**src/rtl/pc_sequencer_if.sv**
```systemverilog
// Control-side bundle of the PC sequencer: the selects, data sources and trap requests from
// the control FSM and datapath, and the PC/EPC/cause/EXL state returned to the fetch path.
interface pc_sequencer_if #(
    parameter int WIDTH = 32
);
    logic [2:0]       pc_src;
    logic             pc_write;
    logic             pc_write_cond;
    logic             zero;
    logic [WIDTH-1:0] alu_result;
    logic [WIDTH-1:0] alu_out;
    logic [WIDTH-5:0] jump_target;
    logic [WIDTH-1:0] reg_data;
    logic             exc_req;
    logic [4:0]       exc_code;
    logic             irq;
    logic             irq_en;
    logic             instr_boundary;
    logic             eret;
    logic [WIDTH-1:0] pc_d;
    logic [WIDTH-1:0] pc_q;
    logic [WIDTH-1:0] epc_q;
    logic [4:0]       cause_q;
    logic             exl_q;
    logic             irq_pending;
    logic             trap_taken;

    modport master (
        output pc_src, pc_write, pc_write_cond, zero, alu_result, alu_out, jump_target,
               reg_data, exc_req, exc_code, irq, irq_en, instr_boundary, eret,
        input  pc_d, pc_q, epc_q, cause_q, exl_q, irq_pending, trap_taken
    );

    modport slave (
        input  pc_src, pc_write, pc_write_cond, zero, alu_result, alu_out, jump_target,
               reg_data, exc_req, exc_code, irq, irq_en, instr_boundary, eret,
        output pc_d, pc_q, epc_q, cause_q, exl_q, irq_pending, trap_taken
    );
endinterface

```
**src/rtl/pc_sequencer.sv**
```systemverilog
// PC register with next-PC select, synchronous exception / interrupt entry and eret return.
// Holds EPC, cause and the exception-level flag; the interrupt line is latched until taken.
module pc_sequencer #(
    parameter int               WIDTH        = 32,
    parameter logic [WIDTH-1:0] RESET_VECTOR = '0,
    parameter logic [WIDTH-1:0] EXC_VECTOR   = WIDTH'(32'h0000_0180),
    parameter int               INSTR_BYTES  = 4,
    parameter logic [4:0]       IRQ_CODE     = 5'd0
) (
    input logic           clk,
    input logic           rst_n,
    pc_sequencer_if.slave bus
);
    localparam logic [2:0] SRC_ALU_RESULT = 3'b000;
    localparam logic [2:0] SRC_ALU_OUT    = 3'b001;
    localparam logic [2:0] SRC_JUMP       = 3'b010;
    localparam logic [2:0] SRC_REG        = 3'b011;
    localparam logic [2:0] SRC_EPC        = 3'b100;
    localparam logic [2:0] SRC_EXC        = 3'b101;

    logic [WIDTH-1:0] pc_q, pc_nxt;
    logic [WIDTH-1:0] epc_q, epc_d;
    logic [4:0]       cause_q, cause_d;
    logic             exl_q, exl_d;
    logic             irq_pending_q, irq_pending_d;
    logic             trap_taken_q, trap_taken_d;
    logic [WIDTH-1:0] pc_sel;
    logic             irq_take;

    always_comb begin
        pc_sel = pc_q;
        case (bus.pc_src)
            SRC_ALU_RESULT: pc_sel = bus.alu_result;
            SRC_ALU_OUT:    pc_sel = bus.alu_out;
            SRC_JUMP:       pc_sel = {pc_q[WIDTH-1:WIDTH-4], bus.jump_target};
            SRC_REG:        pc_sel = bus.reg_data;
            SRC_EPC:        pc_sel = epc_q;
            SRC_EXC:        pc_sel = EXC_VECTOR;
            default:        pc_sel = pc_q;
        endcase
    end

    assign irq_take = irq_pending_q & bus.irq_en & ~exl_q & bus.instr_boundary & ~bus.exc_req;

    always_comb begin
        pc_nxt        = pc_q;
        epc_d         = epc_q;
        cause_d       = cause_q;
        exl_d         = exl_q;
        irq_pending_d = irq_pending_q | bus.irq;
        trap_taken_d  = 1'b0;
        if (bus.exc_req) begin
            pc_nxt       = EXC_VECTOR;
            cause_d      = bus.exc_code;
            exl_d        = 1'b1;
            trap_taken_d = 1'b1;
            // A nested fault keeps the EPC of the original trap.
            if (!exl_q) begin
                epc_d = pc_q - WIDTH'(INSTR_BYTES);
            end
        end else if (irq_take) begin
            pc_nxt        = EXC_VECTOR;
            epc_d         = pc_q;
            cause_d       = IRQ_CODE;
            exl_d         = 1'b1;
            irq_pending_d = 1'b0;
            trap_taken_d  = 1'b1;
        end else if (bus.eret) begin
            pc_nxt = epc_q;
            exl_d  = 1'b0;
        end else if (bus.pc_write || (bus.pc_write_cond && bus.zero)) begin
            pc_nxt = pc_sel;
        end
    end

    always_ff @(posedge clk or negedge rst_n) begin
        if (!rst_n) begin
            pc_q          <= RESET_VECTOR;
            epc_q         <= '0;
            cause_q       <= '0;
            exl_q         <= 1'b0;
            irq_pending_q <= 1'b0;
            trap_taken_q  <= 1'b0;
        end else begin
            pc_q          <= pc_nxt;
            epc_q         <= epc_d;
            cause_q       <= cause_d;
            exl_q         <= exl_d;
            irq_pending_q <= irq_pending_d;
            trap_taken_q  <= trap_taken_d;
        end
    end

    assign bus.pc_d        = pc_sel;
    assign bus.pc_q        = pc_q;
    assign bus.epc_q       = epc_q;
    assign bus.cause_q     = cause_q;
    assign bus.exl_q       = exl_q;
    assign bus.irq_pending = irq_pending_q;
    assign bus.trap_taken  = trap_taken_q;
endmodule

```
**src/flat_wrapper.sv**
```systemverilog
// flat-port wrapper written by rule: the top's interface ports become plain ports
module pc_sequencer_flat 
#(
    parameter int               WIDTH        = 32,
    parameter logic [WIDTH-1:0] RESET_VECTOR = '0,
    parameter logic [WIDTH-1:0] EXC_VECTOR   = WIDTH'(32'h0000_0180),
    parameter int               INSTR_BYTES  = 4,
    parameter logic [4:0]       IRQ_CODE     = 5'd0
)
  (clk, rst_n, bus_pc_src, bus_pc_write, bus_pc_write_cond, bus_zero, bus_alu_result, bus_alu_out, bus_jump_target, bus_reg_data, bus_exc_req, bus_exc_code, bus_irq, bus_irq_en, bus_instr_boundary, bus_eret, bus_pc_d, bus_pc_q, bus_epc_q, bus_cause_q, bus_exl_q, bus_irq_pending, bus_trap_taken);
  pc_sequencer_if #(.WIDTH(WIDTH)) bus_i ();
  input logic clk;
  input logic rst_n;
  input wire logic [$bits(bus_i.pc_src)-1:0] bus_pc_src;
  input wire logic [$bits(bus_i.pc_write)-1:0] bus_pc_write;
  input wire logic [$bits(bus_i.pc_write_cond)-1:0] bus_pc_write_cond;
  input wire logic [$bits(bus_i.zero)-1:0] bus_zero;
  input wire logic [$bits(bus_i.alu_result)-1:0] bus_alu_result;
  input wire logic [$bits(bus_i.alu_out)-1:0] bus_alu_out;
  input wire logic [$bits(bus_i.jump_target)-1:0] bus_jump_target;
  input wire logic [$bits(bus_i.reg_data)-1:0] bus_reg_data;
  input wire logic [$bits(bus_i.exc_req)-1:0] bus_exc_req;
  input wire logic [$bits(bus_i.exc_code)-1:0] bus_exc_code;
  input wire logic [$bits(bus_i.irq)-1:0] bus_irq;
  input wire logic [$bits(bus_i.irq_en)-1:0] bus_irq_en;
  input wire logic [$bits(bus_i.instr_boundary)-1:0] bus_instr_boundary;
  input wire logic [$bits(bus_i.eret)-1:0] bus_eret;
  output wire logic [$bits(bus_i.pc_d)-1:0] bus_pc_d;
  output wire logic [$bits(bus_i.pc_q)-1:0] bus_pc_q;
  output wire logic [$bits(bus_i.epc_q)-1:0] bus_epc_q;
  output wire logic [$bits(bus_i.cause_q)-1:0] bus_cause_q;
  output wire logic [$bits(bus_i.exl_q)-1:0] bus_exl_q;
  output wire logic [$bits(bus_i.irq_pending)-1:0] bus_irq_pending;
  output wire logic [$bits(bus_i.trap_taken)-1:0] bus_trap_taken;
  assign bus_i.pc_src = bus_pc_src;
  assign bus_i.pc_write = bus_pc_write;
  assign bus_i.pc_write_cond = bus_pc_write_cond;
  assign bus_i.zero = bus_zero;
  assign bus_i.alu_result = bus_alu_result;
  assign bus_i.alu_out = bus_alu_out;
  assign bus_i.jump_target = bus_jump_target;
  assign bus_i.reg_data = bus_reg_data;
  assign bus_i.exc_req = bus_exc_req;
  assign bus_i.exc_code = bus_exc_code;
  assign bus_i.irq = bus_irq;
  assign bus_i.irq_en = bus_irq_en;
  assign bus_i.instr_boundary = bus_instr_boundary;
  assign bus_i.eret = bus_eret;
  assign bus_pc_d = bus_i.pc_d;
  assign bus_pc_q = bus_i.pc_q;
  assign bus_epc_q = bus_i.epc_q;
  assign bus_cause_q = bus_i.cause_q;
  assign bus_exl_q = bus_i.exl_q;
  assign bus_irq_pending = bus_i.irq_pending;
  assign bus_trap_taken = bus_i.trap_taken;
  pc_sequencer #(.WIDTH(WIDTH), .RESET_VECTOR(RESET_VECTOR), .EXC_VECTOR(EXC_VECTOR), .INSTR_BYTES(INSTR_BYTES), .IRQ_CODE(IRQ_CODE)) u_core (.clk(clk), .rst_n(rst_n), .bus(bus_i));
endmodule
```
**config.mk**
```make
export PLATFORM = asap7
export DESIGN_NAME = pc_sequencer_flat
export DESIGN_NICKNAME = d
export VERILOG_FILES = /design/src/rtl/pc_sequencer_if.sv /design/src/rtl/pc_sequencer.sv /design/src/flat_wrapper.sv
export SDC_FILE = /design/constraint.sdc
export NUM_CORES = 1
export LEC_CHECK = 0
export BUFFER_PORTS_ARGS = -buffer_cell BUFx4_ASAP7_75t_R
export CAP_MARGIN = 15
export CORE_ASPECT_RATIO = 0.8
export CORE_UTILIZATION = 55
export CORNER = BC
export DETAILED_ROUTE_END_ITERATION = 16
export GPL_TIMING_DRIVEN = 0
export HOLD_SLACK_MARGIN = 3.0
export PLACE_DENSITY_LB_ADDON = 0.12
export SLEW_MARGIN = 20
export SYNTH_ARGS = -nofsm -noshare
export SYNTH_HDL_FRONTEND = slang
export SYNTH_SLANG_ARGS = --single-unit
```
**constraint.sdc**
```tcl
# times in ps, capacitances in fF
create_clock -name clk -period 658 [get_ports clk]
set_clock_uncertainty 20 [all_clocks]
set_input_delay 32.9 -clock clk [delete_from_list [all_inputs] [get_ports clk]]
set_output_delay 32.9 -clock clk [all_outputs]
set_load 2 [all_outputs]
```
==> key figures, run 1 <==
Setup path
  • CP peak stage delay: 36 ps
  • Critical path peak fanout: 10
  • Crit path buffers/inverters: 4
  • Worst EP arrival: about 240 ps
  • Crit end category: primary output
  • Worst Setup Start Kind: input pin
  • Slowest stage cell on the critical path: BUFx2
  • Worst Setup Path Type: input pin to primary output
  • Crit-path cells: BUFx4 > BUFx2 > AND3x1 > BUFx2 > AND2x2 > OR3x1 > OA21x2 > BUFx4
  • CP delay by family, top: buffers and inverters
  • Critical path data required time: slightly above 600 ps

Drt
  • M2 Wirelength: approximately 850 um
  • Antenna-violating nets left: 0
  • DRT Pass-1 Iters: 4
  • Final WL: roughly 2900 um
  • Drt drc: 0
  • DR WL M3: between 1000 and 1500 um
  • Highest routed layer: M5
  • M4 Wirelength: 585 um
  • WL/cell: 2.76 um
  • Routed vias/inst: between 7 and 8
  • Detailed Route Iter0 Violations: 317
  • DR vias: 8331

Cells and area
  • Share of cells above drive strength 1: 0.490
  • Layout Nets: between 1000 and 1500
  • Fin util: 0.803
  • Commonest non-fill, non-tap cells in the layout: 252 x BUFx4, 76 x INVx1, 72 x DFFASRHQNx1, 72 x TIEHIx1, 63 x AO21x1
  • Fillers: roughly 690
  • Commonest non-fill, non-tap cell in the layout: BUFx4
  • Diodes inserted: 0
  • Area growth, synth to finish: 42.1%

Timing
  • Worst-margin pin slew: between 150 and 200 ps
  • Max-slew violation count: 0
  • RSZ-0062 raised after global routing: no
  • Final period util: 0.440
  • Fin. Hold Viols: 0
  • Final WS setup: 368 ps
  • Fmax: about 3.5 GHz
  • # setup viols final: 0
  • Slew headroom: 0.483
  • Final TNS setup: 0 ps
  • Fin crit period: 290 ps

Global route
  • First-pass GRT wire length: between 4000 and 5000 um
  • Gr ovfl total: 0
  • Vias in the first global route: 7692
  • Total GRT Usage: 0.174
  • Largest net degree at the start of global routing: 63

Synth
  • Syn_area_per_cell: roughly 0.13 um^2
  • Synthesized cell area: about 80 um^2
  • Distinct cells, synth: 35
  • Cells after Synth: 621
  • Primary FF master, synth: DFFASRHQNx1
  • Ys async rst share: 1.00
  • Synth warn: 1
  • Seq cells post-synth: slightly above 70
  • Sequential share of the synthesized area: 0.341

Power and ir drop
  • Switching Fraction: 0.373
  • Sequential group share of total power: 0.299
  • Switching power: just over 200 uW
  • PD cells: about 4800 nW/um^2
  • Static leakage: between 0.06 and 0.07 uW
  • Maximum VDD drop: 1970 uV
  • Internal Dissipation: 342 uW
  • Final Power: approximately 550 uW
  • Logic pwr share: 0.489
  • Clock share of power: 0.212

Floorplan
  • Core area: roughly 140 um^2
  • Initial Util: 0.565
  • Die Ht: between 10 and 15 um
  • DIE WIDTH: between 15 and 20 um
  • Ports: around 250
  • Num rows: 39
  • Die ar.: 198 um^2

CTS
  • Clk Latency, worst-skew pair: about 51 ps
  • CTS tree: built
  • H-tree Lvls: 3
  • CTS max path bufs: 2
  • Post-CTS Setup Bufs: 0
  • TritonCTS Sinks: between 70 and 80
  • Clock slew at reported path FFs: around 19 ps
  • Root buffer cell: BUFx4
  • CTS buffer count: 9
  • Hold Buf Count CTS: 24
  • Cts repair resizes: 0

Outcome
  • Outcome: finished, final reports clean

Placed design
  • Gpl congestion: roughly 0.62
  • Post-DP HPWL: around 2200 um
  • Setup WS pre-CTS: 373 ps
  • Buffers on Ports: approximately 240

Worst hold path
  • Hold Path Class: input pin to flip-flop

Job
  • Max-cap viol count: 0
[Yosys cell counts, types with 2 or more instances]
| cell | number | area [um^2] |
|---|---|---|
| OA211x2 | 4 | 0.467 |
| AO22x1 | 6 | 0.787 |
| BUFx2 | 33 | 2.41 |
| BUFx3 | 4 | 0.350 |
| AO32x1 | 35 | 4.08 |
| AOI21x1 | 2 | 0.233 |
| NAND2x1 | 36 | 3.15 |
| AND3x1 | 43 | 3.76 |
| BUFx6f | 9 | 1.31 |
| AO222x2 | 9 | 1.57 |
| INVx2 | 3 | 0.175 |
| NOR2x1 | 31 | 2.71 |
| AO221x1 | 34 | 4.96 |
| XNOR2x2 | 28 | 4.49 |
| AND2x2 | 46 | 4.02 |
| INVx1 | 76 | 3.32 |
| XNOR2x1 | 2 | 0.350 |
| DFFASRHQNx1 | 72 | 27.3 |
| AND4x1 | 11 | 1.12 |
| OR3x1 | 11 | 0.962 |
| AO221x2 | 2 | 0.321 |
| OA21x2 | 37 | 3.78 |
| AOI22x1 | 2 | 0.292 |
| AO21x2 | 9 | 0.919 |
| AND3x2 | 2 | 0.204 |
| AO21x1 | 63 | 5.51 |
| AND2x4 | 3 | 0.437 |
[per-layer routing]
layer / vias to the layer above / track usage
M7: - / 0
M6: 0 / 0
M5: 0 / 0.0578
M4: 183 / 0.0975
M3: 1033 / 0.334
M2: 4277 / 0.371
M1: 2838 / -
[stage by stage]
step,hold WS (ps),std cells,cell area [um^2]
detailed placement,25.9,1013,110
finish,5.12,1055,114
floorplan,-4.00,692,83.1
global route,4.53,1055,114
global placement,25.9,1013,110
CTS,3.92,1053,114
[power groups by stage]
| stage | clock network, uW | logic (uW) | registers [uW] |
|---|---|---|---|
| after floorplan | 0 | 153 | 163 |
| after global placement | 0 | 256 | 165 |
| after detailed placement | 0 | 259 | 166 |
| after CTS | 113 | 263 | 163 |
| after global routing | 119 | 274 | 164 |
| final | 116 | 266 | 163 |
[cells by family (layout without fill, tap and decap cells)]
family,after synthesis,after routing,share of synthesized area
other cells,1,72,0.000547
simple gates,188,188,0.214
compound gates,204,204,0.288
buf+inv,126,411,0.0955
flops,72,72,0.341
xor+xnor,30,30,0.0605
[final timing paths]
kind                                 startpoint                      to  slack (ps)  cells past startpoint
max reg2reg                  u_core.bus.pc_q[2]    u_core.bus.epc_q[29]         396                      6
min                                     bus_irq  u_core.bus.irq_pending           5                      4
max in group asynchronous                 rst_n     u_core.bus.pc_q[24]         555                      5
min reg2reg                u_core.bus.epc_q[17]    u_core.bus.epc_q[17]          34                      2
max                               bus_pc_src[0]            bus_pc_d[15]         368                      8
min in group asynchronous                 rst_n     u_core.bus.pc_q[26]          12                      4
[sequential cells by signal (all words and copies together) (netlist names)]
register / flops
u_core.bus.exl_q: 1
u_core.bus.epc_q: 32
u_core.bus.pc_q: 32
u_core.bus.cause_q: 5
u_core.bus.irq_pending: 1
u_core.bus.trap_taken: 1
[cell type report]
class | count | area (um^2) | share of cell area
Multi-Input combinational cell | 422 | 45.0 | 0.396
Sequential cell | 72 | 27.3 | 0.240
Timing Repair Buffer | 269 | 26.7 | 0.235
Buffer | 46 | 4.07 | 0.0358
Inverter | 80 | 3.57 | 0.0314
Tie cell | 72 | 3.15 | 0.0277
Tap cell | 78 | 2.27 | 0.0200
Clock buffer | 12 | 1.30 | 0.0114
Clock inverter | 4 | 0.335 | 0.00295
[worst reg2reg max path: cells and delay by family, from the launching register on]
kind,cells,stage delay [ps]
xor+xnor,1,22
simple gates,4,131
flops,1,60
compound gates,1,15
Note: power is estimated with default switching activity, not from simulation.
==> run 2, diff against run 1 <==
Settings changed: CORE_UTILIZATION 55 to 51.
Clock period 658 ps to 291 ps, I/O delays scaled along.
==> run 2 against run 1 <==
Against the previous run: utilization decreased by 3.2 points; worst setup slack got worse by 340 ps; first-iteration DRC count decreased by 8.5%; sequential power increased by 130%; combinational power increased by 140%; global-route usage decreased by 0.68 points; via count increased by 2.0%; non-clock buffer count increased by 62; wire length increased by 2.6%; largest cell class unchanged; largest power group unchanged.
==> key figures, run 2 (synthesis results as in run 1) <==
Outcome
  • Outcome: finished, final reports clean (unchanged)

CTS
  • Cts repair resizes: 0 (unchanged)
  • TritonCTS Sinks: 72 (unchanged)
  • Root buffer cell: BUFx4 (unchanged)
  • CTS tree: built (unchanged)
  • H-tree Lvls: 3 (unchanged)
  • CTS max path bufs: 2 (unchanged)
  • CTS buffer count: 9 (unchanged)
  • Clk Latency, worst-skew pair: 50 ps (was 51 ps)
  • Clock slew at reported path FFs: 19 ps (about the same)

Timing
  • # setup viols final: 0 (unchanged)
  • Final TNS setup: 0 ps (unchanged)
  • RSZ-0062 raised after global routing: no (unchanged)
  • Max-slew violation count: 0 (unchanged)
  • Fin crit period: 262 ps
  • Final period util: 0.899
  • Worst-margin pin slew: 73.7 ps (was 165 ps)
  • Fmax: between 3 and 4 GHz
  • Slew headroom: 0.770 (was 0.483)
  • Final WS setup: 29.3 ps (was 368 ps)
  • Fin. Hold Viols: 0 (unchanged)

Job
  • Max-cap viol count: 0 (unchanged)

Floorplan
  • Num rows: 41 (was 39)
  • Die Ht: 13.2 um (was 12.8 um)
  • Die ar.: 211 um^2 (was 198 um^2)
  • Core area: 154 um^2 (was 142 um^2)
  • Ports: 246 (unchanged)
  • DIE WIDTH: 16.0 um (was 15.5 um)
  • Initial Util: 0.519 (was 0.565)

Cells and area
  • Commonest non-fill, non-tap cells in the layout: 252 x BUFx4, 119 x BUFx2, 76 x INVx1, 72 x DFFASRHQNx1, 72 x TIEHIx1 (was 252 x BUFx4, 76 x INVx1, 72 x DFFASRHQNx1, 72 x TIEHIx1, 63 x AO21x1)
  • Largest regs: u_core.bus.epc_q (32), u_core.bus.pc_q (32), u_core.bus.cause_q (5) (unchanged)
  • Area growth, synth to finish: 48.6% (was 42.1%)
  • Commonest non-fill, non-tap cell in the layout: BUFx4 (unchanged)
  • Fillers: 764 (was 687)
  • Fin area: 119 um^2 (was 114 um^2)
  • Share of cells above drive strength 1: 0.520 (was 0.490)
  • Diodes inserted: 0 (unchanged)
  • Area occupied by registers: 27.3 um^2 (unchanged)
  • Fin util: 0.771 (was 0.803)
  • Layout Nets: 1176 (was 1114)
  • Area of the multi-input gates: 45.0 um^2 (unchanged)

Placed design
  • Buffers on Ports: 243 (unchanged)
  • Gpl congestion: 0.603 (was 0.625)
  • Post-DP HPWL: 2250 um (was 2200 um)
  • Setup WS pre-CTS: 36.9 ps (was 373 ps)
  • Placed Area: 110 um^2 (about the same)

Global route
  • Gr ovfl total: 0 (unchanged)
  • Total GRT Usage: 0.167 (was 0.174)
  • Vias in the first global route: 8100 (was 7692)
  • Largest net degree at the start of global routing: 73 (was 63)
  • First-pass GRT wire length: 4410 um (was 4230 um)

Setup path
  • Crit end category: flip-flop (was primary output)
  • Worst EP arrival: 277 ps (was 237 ps)
  • Worst Setup Start Kind: flip-flop (was input pin)
  • R2R Path Start: u_core.bus.pc_q[2] (unchanged)
  • Critical path peak fanout: 6 (was 10)
  • Worst Setup Path Type: flip-flop to flip-flop (was input pin to primary output)
  • Critical path data required time: 306 ps (was 605 ps)
  • Setup crit start: u_core.bus.pc_q[2] (was bus_pc_src[0])

Drt
  • WL/cell: 2.67 um (was 2.76 um)
  • DRT Pass-1 Iters: 4 (unchanged)
  • DR vias: 8499 (was 8331)
  • Routed vias/inst: 7.59 (was 7.90)
  • Drt drc: 0 (unchanged)
  • Antenna-violating nets left: 0 (unchanged)
  • Detailed Route Iter0 Violations: 290 (was 317)
  • Final WL: 2990 um (was 2910 um)

Power and ir drop
  • PD cells: 10700 nW/um^2 (was 4790 nW/um^2)
  • Final Power: 1270 uW (was 545 uW)
  • Static leakage: 0.0723 uW (was 0.0687 uW)
  • Maximum VDD drop: 4400 uV (was 1970 uV)

Worst hold path
  • Min-delay src: bus_reg_data[19] (was bus_irq)
  • Hold Path Class: input pin to flip-flop (unchanged)
==> run 2: changes by cell type in the layout (fill, tap and decap cells not counted) <==
| cell | before | now |
|---|---|---|
| BUFx12 | 1 | 2 |
| BUFx16f | 0 | 2 |
| BUFx2 | 61 | 119 |
| INVx4 | 1 | 2 |
| INVx5 | 1 | 0 |
==> run 2: worst paths after layout <==
check | end | slack [ps] | depth (start not counted)
setup / recovery | u_core.bus.epc_q[31] | 29 | 6
hold / removal | u_core.bus.pc_q[19] | 5 | 5
setup reg to reg | u_core.bus.epc_q[31] | 29 | 6
hold reg to reg | u_core.bus.epc_q[0] | 33 | 2
max in group asynchronous | u_core.bus.epc_q[17] | 168 | 8
min in group asynchronous | u_core.bus.epc_q[6] | 6 | 6
==> run 2: cell type report <==
class / count / share of cell area
Timing Repair Buffer: 331 / 0.267
Sequential cell: 72 / 0.230
Tie cell: 72 / 0.0265
Inverter: 80 / 0.0300
Clock inverter: 4 / 0.00270
Clock buffer: 11 / 0.0116
Tap cell: 82 / 0.0201
Multi-Input combinational cell: 422 / 0.379
Buffer: 46 / 0.0342
==> run 2: per-layer routing <==
metal  GRT usage  vias up  wire [um]
M1             -     2960          -
M2         0.354     4375        890
M3         0.330      985       1410
M4        0.0797      177        532
M5        0.0579        2        156
M6             0        0          1
M7             0        -          0
==> run 2: timing repair <==
| item | in CTS | in global routing |
|---|---|---|
| hold endpoints to repair | 110 | 17 |
| hold buffers | 79 | 7 |
| setup buffers | 0 | 0 |
==> run 2: power by group <==
| group | leakage [uW] | switching (uW) | internal [uW] | total [uW] |
|---|---|---|---|---|
| Clock | 0.00137 | 144 | 128 | 272 |
| Combinational | 0.0633 | 272 | 358 | 629 |
| Sequential | 0.00767 | 48.8 | 320 | 369 |
| Total | 0.0723 | 465 | 805 | 1270 |
==> run 2: worst max-delay path: stages (launching register included) <==
cell         delay [ps]
DFFASRHQNx1          60
AND4x2               43
AND3x1               32
AND3x1               31
AND3x1               22
XNOR2x2              21
AO21x2               14
==> run 2: metrics by stage <==
stage / cells / hold slack (ps)
after global routing: 1120 / 3.12
after global placement: 1017 / 15.4
after detailed placement: 1017 / 15.4
after CTS: 1111 / 3.05
after floorplan: 692 / -22.4
final: 1120 / 4.59
==> run 3, diff against run 2 <==
Settings changed: SETUP_SLACK_MARGIN from default to 40.0.
==> run 3 against run 2 <==
Against the previous run: critical path depth stayed put; via count is 2.2% higher; first-iteration DRC count is 16% lower; count of clock-buffer cells in the layout stayed put; maximum frequency is 4.7% higher; die area stayed put; worst setup slack better by 12 ps; sequential cell count stayed put; largest power group unchanged; highest routed layer is now M5.
==> key figures, run 3 (synthesis results as in run 1) <==
Cells and area
  • Fin util: 0.778 (was 0.771)
  • Share of cells above drive strength 1: 0.529 (was 0.520)
  • Largest regs: u_core.bus.epc_q (32), u_core.bus.pc_q (32), u_core.bus.cause_q (5) (unchanged)
  • Commonest non-fill, non-tap cells in the layout: 252 x BUFx4, 117 x BUFx2, 76 x INVx1, 72 x DFFASRHQNx1, 72 x TIEHIx1 (was 252 x BUFx4, 119 x BUFx2, 76 x INVx1, 72 x DFFASRHQNx1, 72 x TIEHIx1)
  • Diodes inserted: 0 (unchanged)
  • Layout Nets: 1187 (was 1176)
  • Non-Filler Instances: 1131 (was 1120)
  • Area growth, synth to finish: 50.0% (was 48.6%)
  • Commonest non-fill, non-tap cell in the layout: BUFx4 (unchanged)

Timing
  • Fin crit period: 250 ps (was 262 ps)
  • Final WS setup: 41.2 ps (was 29.3 ps)
  • Max-slew violation count: 0 (unchanged)
  • RSZ-0062 raised after global routing: no (unchanged)
  • Fmax: 4.00 GHz (was 3.82 GHz)
  • Final TNS setup: 0 ps (unchanged)
  • Fin. Hold Viols: 0 (unchanged)
  • Worst-margin pin slew: 74.0 ps (was 73.7 ps)
  • Slew headroom: 0.769 (was 0.770)
  • # setup viols final: 0 (unchanged)
  • Final period util: 0.859 (was 0.899)

Power and ir drop
  • PD cells: 10700 nW/um^2 (about the same)
  • Static leakage: 0.0736 uW (was 0.0723 uW)
  • Maximum VDD drop: 4480 uV (was 4400 uV)
  • Final Power: 1280 uW (was 1270 uW)

Setup path
  • Critical path peak fanout: 5 (was 6)
  • Critical path data required time: 307 ps (was 306 ps)
  • Worst Setup Start Kind: flip-flop (unchanged)
  • Worst Setup Path Type: flip-flop to flip-flop (unchanged)
  • Crit end category: flip-flop (unchanged)
  • Logic depth of the worst register-to-register path: 6 (unchanged)
  • Worst EP arrival: 265 ps (was 277 ps)

Drt
  • Detailed Route Iter0 Violations: 243 (was 290)
  • Antenna-violating nets left: 0 (unchanged)
  • Routed vias/inst: 7.68 (was 7.59)
  • DR vias: 8683 (was 8499)
  • Drt drc: 0 (unchanged)
  • WL/cell: 2.66 um (was 2.67 um)
  • Final WL: 3000 um (was 2990 um)
  • DRT Pass-1 Iters: 4 (unchanged)

Placed design
  • Gpl congestion: 0.603 (unchanged)
  • Setup WS pre-CTS: 36.9 ps (unchanged)
  • Buffers on Ports: 243 (unchanged)
  • Post-DP HPWL: 2250 um (unchanged)
  • Placed Cells incl. Taps: 1017 (unchanged)

CTS
  • CTS tree: built (unchanged)
  • Clock slew at reported path FFs: 19 ps (about the same)
  • CTS max path bufs: 2 (unchanged)
  • H-tree Lvls: 3 (unchanged)
  • Root buffer cell: BUFx4 (unchanged)
  • Clk Latency, worst-skew pair: 50 ps (about the same)
  • TritonCTS Sinks: 72 (unchanged)
  • CTS buffer count: 9 (unchanged)

Global route
  • Largest net degree at the start of global routing: 73 (unchanged)
  • First-pass GRT wire length: 4420 um (was 4410 um)
  • Vias in the first global route: 8142 (was 8100)
  • Gr ovfl total: 0 (unchanged)
  • Total GRT Usage: 0.167 (about the same)

Floorplan
  • Initial Util: 0.519 (unchanged)
  • Die Ht: 13.2 um (unchanged)
  • Num rows: 41 (unchanged)
  • Core area: 154 um^2 (unchanged)
  • Die ar.: 211 um^2 (unchanged)
  • Ports: 246 (unchanged)
  • DIE WIDTH: 16.0 um (unchanged)

Worst hold path
  • Worst Hold Path Cells: 5 (unchanged)
  • Hold Path Class: input pin to flip-flop (unchanged)

Job
  • Max-cap viol count: 0 (unchanged)

Outcome
  • Outcome: finished, final reports clean (unchanged)
-- run 3: where the power goes --
group | internal, uW | switching [uW]
sequential | 320 | 45.4
clock | 128 | 144
combinational | 366 | 277
-- run 3: worst paths after layout --
kind	to	start	slack, ps
worst max-delay path	u_core.bus.epc_q[31]	u_core.bus.pc_q[8]	41
worst min register to register	u_core.bus.epc_q[0]	u_core.bus.pc_q[0]	33
worst max register to register	u_core.bus.epc_q[31]	u_core.bus.pc_q[8]	41
worst min-delay path	u_core.bus.pc_q[19]	bus_reg_data[19]	3
min in group asynchronous	u_core.bus.epc_q[6]	rst_n	7
max in group asynchronous	u_core.bus.pc_q[30]	rst_n	155
-- run 3: per-stage QoR --
| step | hold slack (ps) | area [um^2] |
|---|---|---|
| 3_5_place_dp | 15.4 | 110 |
| 4_1_cts | 3.05 | 118 |
| 2_1_floorplan | -22.4 | 83.1 |
| 3_3_place_gp | 15.4 | 110 |
| 6_report | 3.42 | 120 |
| 5_1_grt | 3.12 | 120 |
-- run 3: critical path, cell delays in order (launching register included) --
cell,delay (ps)
DFFASRHQNx1,54
AND4x1,39
AND4x1,33
AND3x1,29
AND3x1,22
XNOR2x2,21
AO21x2,14
-- run 3: layer usage --
| layer | vias up | global-route usage | wire length (um) |
|---|---|---|---|
| M1 | 2982 | - | - |
| M2 | 4471 | 0.352 | 887 |
| M3 | 1046 | 0.331 | 1420 |
| M4 | 184 | 0.0817 | 539 |
| M5 | 0 | 0.0589 | 157 |
| M6 | 0 | 0 | 0 |
| M7 | - | 0 | 0 |
-- run 3: area by class of cell --
type,count,area (um^2)
Multi-Input combinational cell,422,45.1
Fill cell,749,34.3
Timing Repair Buffer,342,32.7
Sequential cell,72,27.3
Buffer,46,4.10
Inverter,80,3.57
Tie cell,72,3.15
Tap cell,82,2.39
Clock buffer,11,1.39
Clock inverter,4,0.321
-- run 3: timing repair --
item / CTS / global route
hold buffers: 79 / 7
endpoints found under the hold margin: 110 / 16
setup buffers: 4 / 7
endpoints found under the setup margin: 6 / 21
gates resized for setup: 0 / 6
pin swaps: 0 / 0
